File: config.mk
export PLATFORM = asap7
export DESIGN_NAME = riscv_core
export DESIGN_NICKNAME = d
export VERILOG_FILES = /design/src/rtl/riscv_core.sv
export SDC_FILE = /design/constraint.sdc
export NUM_CORES = 1
export LEC_CHECK = 0
export ABC_AREA = 1
export ABC_CLOCK_PERIOD_IN_PS = 540
export BUFFER_PORTS_ARGS = -buffer_cell BUFx2_ASAP7_75t_R
export CORE_MARGIN = 1.2
export CORE_UTILIZATION = 58
export CORNER = TC
export DETAILED_ROUTE_END_ITERATION = 16
export GPL_TIMING_DRIVEN = 0
export PLACE_DENSITY = 0.8
export SYNTH_ARGS = -nofsm -noshare
export SYNTH_HDL_FRONTEND = slang
export SYNTH_SLANG_ARGS = --single-unit
File: constraint.sdc
# times in ps, capacitances in fF
create_clock -name clk -period 540 [get_ports clk]
set_input_delay 54 -clock clk [delete_from_list [all_inputs] [get_ports clk]]
set_output_delay 54 -clock clk [all_outputs]
set_load 10 [all_outputs]
File: src/rtl/riscv_core.sv
// riscv_core: minimal 16-bit single-cycle core. Executes the instruction word
// on ext_data at every rising clk edge; there is no fetch and no pipeline.
//
// Ports:
//   clk      - sole clock, all state updates on the rising edge
//   PC_rst   - asynchronous active-low reset; clears R0-R3, PC, halt and OutR
//   ext_data - instruction word {op[15:12], rd[11:10], rs[9:8], imm[7:0]}
//   OutR     - registered result, updated only by OUT or reset
module riscv_core (
  input  logic        clk,
  input  logic        PC_rst,
  input  logic [15:0] ext_data,
  output logic [15:0] OutR
);

  typedef enum logic [3:0] {
    OP_NOP  = 4'h0,
    OP_LDI  = 4'h1,
    OP_LDH  = 4'h2,
    OP_MOV  = 4'h3,
    OP_ADD  = 4'h4,
    OP_SUB  = 4'h5,
    OP_AND  = 4'h6,
    OP_OR   = 4'h7,
    OP_XOR  = 4'h8,
    OP_MIN  = 4'h9,
    OP_MAX  = 4'hA,
    OP_OUT  = 4'hB,
    OP_SLT  = 4'hC,
    OP_SHL  = 4'hD,
    OP_SHR  = 4'hE,
    OP_HALT = 4'hF
  } op_t;

  op_t         op;
  logic [1:0]  rd;
  logic [1:0]  rs;
  logic [7:0]  imm;

  logic [15:0] regs [4];
  logic [7:0]  pc;
  logic        halt;

  logic [15:0] a;
  logic [15:0] b;
  logic [15:0] result;
  logic        wr_en;
  logic        out_en;
  logic        halt_set;

  assign op  = op_t'(ext_data[15:12]);
  assign rd  = ext_data[11:10];
  assign rs  = ext_data[9:8];
  assign imm = ext_data[7:0];

  // Operands come from pre-edge register contents, so rd == rs simply
  // reads the same value twice.
  always_comb begin
    a        = regs[rd];
    b        = regs[rs];
    result   = a;
    wr_en    = 1'b0;
    out_en   = 1'b0;
    halt_set = 1'b0;
    case (op)
      OP_NOP:  ;
      OP_LDI:  begin result = {8'h00, imm};             wr_en = 1'b1; end
      OP_LDH:  begin result = {imm, a[7:0]};            wr_en = 1'b1; end
      OP_MOV:  begin result = b;                        wr_en = 1'b1; end
      OP_ADD:  begin result = a + b;                    wr_en = 1'b1; end
      OP_SUB:  begin result = a - b;                    wr_en = 1'b1; end
      OP_AND:  begin result = a & b;                    wr_en = 1'b1; end
      OP_OR:   begin result = a | b;                    wr_en = 1'b1; end
      OP_XOR:  begin result = a ^ b;                    wr_en = 1'b1; end
      OP_MIN:  begin result = (a < b) ? a : b;          wr_en = 1'b1; end
      OP_MAX:  begin result = (a > b) ? a : b;          wr_en = 1'b1; end
      OP_OUT:  out_en = 1'b1;
      OP_SLT:  begin result = {15'b0, (a < b)};         wr_en = 1'b1; end
      OP_SHL:  begin result = a << imm[3:0];            wr_en = 1'b1; end
      OP_SHR:  begin result = a >> imm[3:0];            wr_en = 1'b1; end
      OP_HALT: halt_set = 1'b1;
      default: ;
    endcase
  end

  always_ff @(posedge clk or negedge PC_rst) begin
    if (!PC_rst) begin
      for (int unsigned i = 0; i < 4; i++) regs[i] <= '0;
      pc   <= '0;
      halt <= 1'b0;
      OutR <= '0;
    end else if (!halt) begin
      // PC advances on every executed edge, the HALT edge included.
      pc <= pc + 8'd1;
      if (wr_en)    regs[rd] <= result;
      if (out_en)   OutR     <= b;
      if (halt_set) halt     <= 1'b1;
    end
  end

endmodule

Word-level counts from Yosys, hierarchy flattened

Cells that the tools add are included.

Word-level logic and storage cells: 57
Register bits: 81
Bits of input ports: 18

Reduce and logical (&&, ||, !) cells: 4
Order comparisons: 5
Muxes and demuxes: 17
Bitwise gates (word level): 6
Add/subtract/negate cells: 2
Shift-type cells: 2
Equal/unequal tests: 15

Operators with widths:

| cell               | number |
|---|---|
| $pmux 16 s13       | 1 |
| $mux 16            | 7 |
| $bmux 16 s2        | 2 |
| $bwmux 64          | 1 |
| $demux 16 s2       | 1 |
| $eq 4x4->1 const B | 8 |
| $add 16x16->16     | 1 |
| $and 16x16->16     | 1 |
| $eq 4x3->1 const B | 4 |
| $gt 16x16->1       | 1 |
| $lt 16x16->1       | 1 |
| $or 16x16->16      | 1 |
| $shl 16x4->16      | 1 |
| $shr 16x4->16      | 1 |
| $sub 16x16->16     | 1 |
| $xor 16x16->16     | 1 |
| $reduce_or 13->1   | 1 |
| $eq 4x2->1 const B | 2 |
| $ge 3x3->1 const B | 2 |
| $not 2->3          | 2 |
| $mux 1             | 5 |
| $eq 4x1->1 const B | 1 |
| $reduce_and 2->1   | 2 |
| $lt 3x1->1 const B | 1 |
| 2 further kinds    | 2 |

Logic depth before layout (Yosys ltp)

Gate-level depths: netlist of the first run.

Word-level depth: 8
Mapped depth: 22

Worst setup path before layout of the first run

No wires, ideal clock.

Kind: input port to flip-flop
Start: in ext_data[10]
End: reg regs[25] in the netlist's numbering
Setup time: 25.5 ps
Slack: -73.1 ps
Cell stages on the path: 21
Arrival time: 587.6 ps
Cells stage by stage: BUFx6f > BUFx6f > BUFx4f > NOR2x1 > AOI22x1 > NAND2x1 > INVx1 > NAND2x1 > FAx1 > FAx1 > INVx1 > MAJx2 > OAI21x1 > INVx1 > OA21x2 > XOR2x2 > NAND2x1 > AND2x2 > OAI21x1 > NOR2x2 > AOI21x1

Word-level cells in the longest chain between the ends: 8

Ends and longest elaborated chain:

| item                                         | RTL line | RTL |
|---|---|---|
| start: declaration                           | 12       | `input logic [15:0] ext_data,` |
| $not 2->3 (not written as such) (*)          | 59, 95   |  |
| $bmux 16 s2                                  | 59       | `a = regs[rd];` |
| $mux 16 (not written as such) (2 in series)  | 59       |  |
| $gt 16x16->1 or $lt 16x16->1 (tied branches) | 76, 75   |  |
| $mux 16 (on tied branches)                   | 76, 75   |  |
| $pmux 16 s13                                 | 65       | `case (op)` |
| $bwmux 64 (*)                                | 95       | `if (wr_en) regs[rd] <= result;` |
| end signal: indexed assignment               | 95       |  |
| end: declaration                             | 40       | `logic [15:0] regs [4];` |

Mark *: on every way between the ends. The rest lies on a longest branch, timed or not. The select of a mux whose other input is x is not followed.
A chain may end at the register's enable or synchronous reset.

Worst setup path after layout of the first run

Start: reg regs[1] in the netlist's numbering
End: reg regs[57] in the netlist's numbering

Word-level cells in the longest chain between the ends: 7

Ends and longest elaborated chain:

| item                                         | RTL line |
|---|---|
| $bmux 16 s2 (on tied branches)               | 59, 60 |
| $mux 16 (on tied branches) (2 in series)     | 59, 60 |
| $gt 16x16->1 or $lt 16x16->1 (tied branches) | 76, 75 |
| $mux 16 (on tied branches)                   | 76, 75 |
| $pmux 16 s13 (*)                             | 65 |
| $bwmux 64 (*)                                | 95 |

Marked as above.

==> results of run 1 <==
## registers in the layout, indices dropped and copies added (netlist names)
signal  flops
regs       64
OutR       16
halt        1
## worst register-to-register path: cells and delay by family, from the launching register on
| kind | cells | stage delay [ps] |
|---|---|---|
| adders and majority gates | 3 | 124 |
| and+or+nand+nor | 4 | 96 |
| buffers and inverters | 3 | 71 |
| xor gates and xnor gates | 1 | 33 |
| DFF | 1 | 77 |
| AOI/OAI and AO/OA | 5 | 105 |
## area by class of cell
cell class / count / area (sq um) / area share (%)
clock buffer: 10 / 0.991 / 0.575
tap: 120 / 3.50 / 2.03
inverter: 139 / 6.44 / 3.74
timing repair buffer: 36 / 3.09 / 1.79
sequential: 81 / 30.7 / 17.8
multi-input combinational: 1102 / 116 / 67.4
tie: 81 / 3.54 / 2.05
buffer: 62 / 7.00 / 4.06
clock inverter: 6 / 1.02 / 0.592
## worst paths after layout
check	to	slack [ps]	depth (start not counted)
worst max register to register	regs[57]	17	16
worst min-delay path	OutR[8]	16	2
worst max-delay path	regs[57]	17	16
worst min register to register	regs[32]	75	3
max in group asynchronous	regs[18]	416	3
min in group clk	halt	32	3
## kinds of logic (layout without fill, tap and decap cells)
family | Yosys count | after routing
compound gates | 502 | 502
simple gates | 551 | 551
buf+inv | 201 | 253
flops | 81 | 81
fa+ha+maj | 12 | 12
other cells | 1 | 81
xor+xnor | 37 | 37
## power by group
group / internal, mW / leakage, nW / total, mW / switching [mW]
Clock: 0.0390 / 1.89 / 0.117 / 0.0779
Combinational: 0.509 / 107 / 1.35 / 0.843
Sequential: 0.305 / 14.9 / 0.395 / 0.0898
Total: 0.853 / 124 / 1.86 / 1.01
## cells in the mapped netlist (4+ instances only)
master,count
NOR2x1,216
OAI21x1,148
AO21x1,136
NAND2x1,135
INVx1,129
AOI21x1,126
AND2x2,102
DFFASRHQNx1,81
BUFx2,34
OA21x2,34
XOR2x2,27
AND3x1,26
OAI22x1,17
NAND3x1,14
NOR2x2,14
OR3x1,14
AOI22x1,12
AOI211x1,10
BUFx6f,10
NOR3x1,10
XNOR2x2,10
MAJx2,9
NAND2x2,9
AOI221x1,7
BUFx12f,6
BUFx3,6
AND4x1,5
BUFx4f,5
INVx2,5
AO221x1,4
## routing by layer
layer	vias to the layer above	routed length, microns	part of all wire (%)	GRT usage, %
M7	-	5	0.12	0.171
M6	2	0	0	0
M5	2	134	3.2	3.41
M4	105	629	15	3.78
M3	1053	2100	49	29.5
M2	7103	1380	32	31.9
M1	4785	-	-	-
## repair_timing
action / CTS / global route
hold endpoints to repair: 0 / 2
resized for setup: 1 / 2
setup buffers: 1 / 5
setup endpoints to repair: 5 / 5
pin swaps: 1 / 3
hold buffers: 0 / 1
## stage by stage
step	instance area [sq um]	total power, mW	TNS (ps)	hold slack, ps	std cells
after floorplan	164	1.56	0	32.8	1465
after CTS	172	1.84	0	0.797	1631
after global routing	173	1.93	0	15.4	1637
after global placement	169	1.71	-3235	76.0	1613
final	173	1.86	0	15.7	1637
after detailed placement	170	1.73	-3491	76.3	1614
==> results by group, run 1 <==
Yosys
  • Synth Flop Type: DFFASRHQNx1
  • Simple-gate share of the synthesized area: 32.5%
  • Adder-Cell Fraction of Synth Area: 1.12%
  • Synth warnings: 1
  • Dominant cells by area after synthesis: DFFASRHQNx1 19%, NOR2x1 12%, OAI21x1 11%
  • Mean Syn Cell Area: 0.115 sq um
  • Post-synth ARST share: 100%
  • Yosys top cell area share: 19.2%
  • FF+latch count, synth: 81
  • Synth cell types: 44
  • Sequential fraction of the synthesis area: 19.2%
  • Compound-cell area share of the yosys netlist: 35.2%
  • Synth area leader: DFFASRHQNx1
  • Syn Std Cell Area: 160 sq um
  • Main combinational cell family by area after synthesis: compound AO/OA/AOI/OAI gates
  • Mapped Cells: 1385
  • XOR/XNOR Fraction of Synth Area: 3.71%

CTS
  • CTS tree: built
  • H-Tree Depth: 3
  • Clock-pin slew on the worst setup and hold paths: 32 ps
  • Clock Tree Buf Depth: 2
  • Later-pin clock latency in the skew report: 70 ps
  • Number of CTS-inserted buffers: 9
  • Clk root buf: BUFx4
  • Clock Sink Count: 81

Timing
  • Worst clock skew: 7.23 ps
  • RSZ-0062 raised after global routing: false
  • Crit path time final: 523 ps
  • Worst Tran Pin Value: 134 ps
  • Final Max Slew Viols: 0
  • Final Hold Vio Count: 0
  • Setup slack after layout: 17.1 ps
  • Slew Limit Headroom: 58.1%
  • Final clock period utilization by the worst path: 96.8%
  • Max Clock Freq: 1910 MHz
  • Finish-stage setup viols: 0

Cells and area
  • Commonest non-fill, non-tap cell in the layout: NOR2x1
  • Ratio of cells with drive above 1 in the final layout: 22.8%
  • Fillers: 1551
  • Commonest non-fill, non-tap cells in the layout: 212 x NOR2x1, 148 x OAI21x1, 136 x AO21x1
  • P&R area growth vs syn: 7.99%
  • Final Util: 64.4%
  • # diodes: 0
  • Fin nets: 1533

Global routing
  • Total track usage: 14.1%
  • GRT Residual Overflow: 0
  • Vias in the first global route: 11600
  • First-pass GRT wire length: 6.41 mm
  • Largest net degree at the start of global routing: 43

Route
  • Final wirelength: 4.25 mm
  • Via density: 7.97
  • Antenna Nets Post-Route: 0
  • Routed len/inst: 2.60 microns
  • First-iteration detailed-routing DRC count: 222
  • Iteration count of the initial detailed-routing pass: 4
  • Drc violations: 0
  • Total number of vias: 13100

Setup path
  • Critical path data required time: 592 ps
  • CP arrival: 575 ps
  • Worst path top cell family by delay: adder cells
  • Reg2reg start: regs[1]
  • CP Cell Sequence: INVx1 > AOI22x1 > NAND2x2 > FAx1 > FAx1 > INVx1 > MAJx2 > OAI21x1 > INVx1 > OA21x2 > XOR2x2 > NAND2x1 > AND2x2 > OAI21x1 > NOR2x2 > AOI21x1
  • CP max-delay cell: DFFASRHQNx1
  • Worst path bufs/invs: 3
  • Worst Setup End Kind: flip-flop
  • Setup CP Type: flip-flop to flip-flop
  • Worst-path fanout max: 8
  • Most used cell, CP: INVx1
  • Worst setup startpoint: regs[1]
  • Worst path max stage delay: 77 ps
  • Startpoint types: flip-flop

Floorplan
  • Die height: 19.0 microns
  • Die width: 19.0 microns
  • # rows: 60
  • Core region area: 268 sq um
  • Ports: 34
  • Die area: 361 sq um
  • Initial core utilization: 59.7%

Placement
  • Worst slack, placed: -89.3 ps
  • Port bufs: 28
  • Post-DP HPWL: 3.48 mm
  • Placer congestion estimate: 0.682

Min path
  • Hold WC Path Type: input port to asynchronous set/reset pin

Status
  • Status: completed

Power and ir drop
  • Peak VDD IR: 0.00606 V
  • P per Cell Area: 10800 mW/mm^2
  • Leak pwr: 124 nW

Job
  • Max Cap Violations: 0
Note: power is estimated with default switching activity, not from simulation.
==> inputs of run 2 (changes only) <==
==> constraint.sdc (replaced) <==
# times in ps, capacitances in fF
create_clock -name clk -period 540 [get_ports clk]
set_input_delay 135 -clock clk [delete_from_list [all_inputs] [get_ports clk]]
set_output_delay 135 -clock clk [all_outputs]
set_load 10 [all_outputs]
==> run 2 against run 1 <==
The flow now finishes with violations (setup timing). First-iteration DRC count rose by 29%. Final cell count is 3.4% higher. Sequential power up 1%. Global-route usage rose by 0.18 points. Cell area increased by 4.1%. Critical path type is now input port to flip-flop. Largest cell class unchanged. Largest power group unchanged. Highest routed layer unchanged.
==> results by group, run 2 (same netlist as run 1, synthesis figures left out) <==
Floorplan
  • Initial core utilization: 59.7% (unchanged)
  • Die width: 19.0 microns (unchanged)
  • Core region area: 268 sq um (unchanged)
  • Ports: 34 (unchanged)
  • Die height: 19.0 microns (unchanged)
  • # rows: 60 (unchanged)
  • Die area: 361 sq um (unchanged)

Route
  • First-iteration detailed-routing DRC count: 286 (+29%)
  • DR WL M4: 631 microns (+0.32%)
  • Antenna Nets Post-Route: 0 (unchanged)
  • Drc violations: 0 (unchanged)
  • Iteration count of the initial detailed-routing pass: 6 (+2)
  • Total number of vias: 13400 (+2.9%)
  • M3 Wirelength: 2.20 mm (+4.8%)
  • Routed len/inst: 2.61 microns (+0.67%)
  • M2 WL: 1.42 mm (+3.1%)
  • Via density: 7.93 (-0.48%)
  • Final wirelength: 4.43 mm (+4.1%)

Power and ir drop
  • Leak pwr: 133 nW (+7.7%)
  • Tot Pwr: 1.96 mW (+5.2%)
  • Peak VDD IR: 0.00652 V (+7.7%)
  • P per Cell Area: 10900 mW/mm^2 (+1.1%)

Cells and area
  • Final Instance Count excl. Fillers: 1693 (+3.4%)
  • P&R area growth vs syn: 12.4%
  • Max FFs per register: 64 (unchanged)
  • # diodes: 0 (unchanged)
  • Design Area, Final: 180 sq um (+4.1%)
  • Ratio of cells with drive above 1 in the final layout: 26.6% (+3.8 points)
  • Commonest non-fill, non-tap cell in the layout: NOR2x1
  • Top Registers: regs (64), OutR (16), halt (1)
  • Fillers: 1480 (-4.6%)
  • Fin nets: 1589 (+3.7%)
  • Commonest non-fill, non-tap cells in the layout: 208 x NOR2x1, 148 x OAI21x1, 135 x AO21x1
  • Top reg by flops: regs

Global routing
  • Largest net degree at the start of global routing: 46 (+7.0%)
  • Vias in the first global route: 11800 (+1.9%)
  • First-pass GRT wire length: 6.51 mm (+1.6%)
  • Total track usage: 14.3% (+0.18 points)
  • GRT Residual Overflow: 0 (unchanged)

Timing
  • Crit path time final: 544 ps (+21.3 ps)
  • Setup slack after layout: -4.24 ps (-21.3 ps)
  • Hold slack: 74.4 ps (+58.6 ps)
  • Max Clock Freq: 1840 MHz (-3.9%)
  • Finish-stage setup viols: 11 (+11)
  • Slew Limit Headroom: 58.8% (+0.73 points)
  • Worst clock skew: 6.15 ps (-1.08 ps)
  • Final Hold Vio Count: 0 (unchanged)
  • RSZ-0062 raised after global routing: true
  • Final clock period utilization by the worst path: 101% (+3.9 points)
  • Worst Tran Pin Value: 132 ps (-2.33 ps)
  • Final Max Slew Viols: 0 (unchanged)

Setup path
  • Worst path top cell family by delay: buffers and inverters
  • Worst path max stage delay: 37 ps (-40 ps)
  • CP max-delay cell: FAx1
  • Reg2reg start: regs[49]
  • R2r worst-path depth: 16 (unchanged)
  • Worst-path fanout max: 8 (unchanged)
  • Worst setup startpoint: ext_data[10]
  • Setup CP Type: input port to flip-flop
  • Critical path data required time: 589 ps (-3 ps)
  • Worst path bufs/invs: 8 (+5)
  • CP arrival: 594 ps (+19 ps)
  • CP Depth: 21 (+5)
  • Worst Setup End Kind: flip-flop
  • Register-to-register setup slack: 38 ps (+21 ps)
  • Reg-to-Reg End: regs[57]
  • Critical Path Sink: regs[57]
  • CP Cell Sequence: BUFx12f > INVx8 > BUFx12f > BUFx12f > BUFx6f > NOR2x1 > OAI21x1 > NAND2x2 > INVx1 > FAx1 > INVx1 > MAJx2 > OAI21x1 > INVx2 > OA21x2 > XOR2x2 > NAND2x1 > AND2x2 > OAI21x1 > NOR2x2 > AOI21x1
  • Startpoint types: input port

Min path
  • Hold WC Path Type: flip-flop to flip-flop

CTS
  • CTS tree: built
  • Number of CTS-inserted buffers: 9 (unchanged)
  • Clock Sink Count: 81 (unchanged)
  • Clock Tree Buf Depth: 2 (unchanged)
  • Later-pin clock latency in the skew report: 70 ps (about the same)
  • H-Tree Depth: 3 (unchanged)
  • Clk root buf: BUFx4
  • Clock-pin slew on the worst setup and hold paths: 33 ps (about the same)
  • Post-CTS Hold Buffers: 0 (unchanged)

Placement
  • Port bufs: 28 (unchanged)
  • Worst slack, placed: -162 ps (-72.3 ps)
  • Placer congestion estimate: 0.675 (-0.97%)
  • Post-DP HPWL: 3.55 mm (+1.8%)
  • Post-Place Cells: 1614 (unchanged)
  • DP Area: 170 sq um (+0.22%)

Job
  • Max Cap Violations: 0 (unchanged)

Status
  • Status: finished with violations
  • Failing checks: setup timing
## run 2: changes by cell type in the layout (fill, tap and decap cells not counted), sizes merged
cell	delta
BUF	+56
## run 2: per-stage QoR
step	TNS, ps	util [%]
after detailed placement	-7525	63.6
after global placement	-7197	63.4
after floorplan	-2796	-
after CTS	0	65.0
final	-18.4	67.1
after global routing	-335	67.1
## run 2: final cells by class
class / instances / area [sq um] / share of cell area (%)
well taps: 120 / 3.50 / 1.95
inverters: 139 / 6.62 / 3.68
repair buffers: 94 / 8.57 / 4.77
tie cells: 81 / 3.54 / 1.97
plain buffers: 60 / 7.46 / 4.16
flip-flops and latches: 81 / 30.7 / 17.1
clock inverters: 6 / 1.02 / 0.568
multi-input cells: 1102 / 117 / 65.3
clock buffers: 10 / 0.991 / 0.552
## run 2: worst reg2reg max path: cells and delay by family (launching register included)
family | cells | stage delay [ps]
AO/OA/AOI/OAI | 6 | 143
adder cells (fa/ha/maj) | 3 | 121
flip-flops | 1 | 68
buffers and inverters | 3 | 61
AND/OR/NAND/NOR | 3 | 58
XOR/XNOR | 1 | 33
## run 2: timing repair
| action | 4_1_cts | 5_1_grt |
|---|---|---|
| hold endpoints to repair | 0 | 0 |
| setup buffers | 19 | 43 |
| setup endpoints to repair | 64 | 64 |
| gates cloned | 0 | 3 |
| pin swaps | 10 | 30 |
| gates resized for setup | 5 | 28 |
## run 2: worst min path at each step
stage                        start  endpoint  slack [ps]  cells past startpoint
after floorplan               halt      halt          72                      2
after global routing        PC_rst   OutR[9]          79                      1
after detailed placement  regs[32]  regs[32]          76                      3
after global placement        halt      halt          75                      2
after CTS                 regs[32]  regs[32]          75                      3
final                     regs[32]  regs[32]          74                      3
## run 2: where the power goes
part	total, mW	internal (mW)	switching [mW]
clock network	0.117	0.0390	0.0778
registers	0.399	0.305	0.0942
logic	1.45	0.567	0.878
## run 2: metal layers
metal	up-vias	part of all wire, %	GRT usage (%)
M6	2	0.023	0
M3	1103	50	30.2
M2	7296	32	32.2
M1	4893	-	-
M4	134	14	3.98
M5	4	3.8	3.06
M7	-	0.045	0
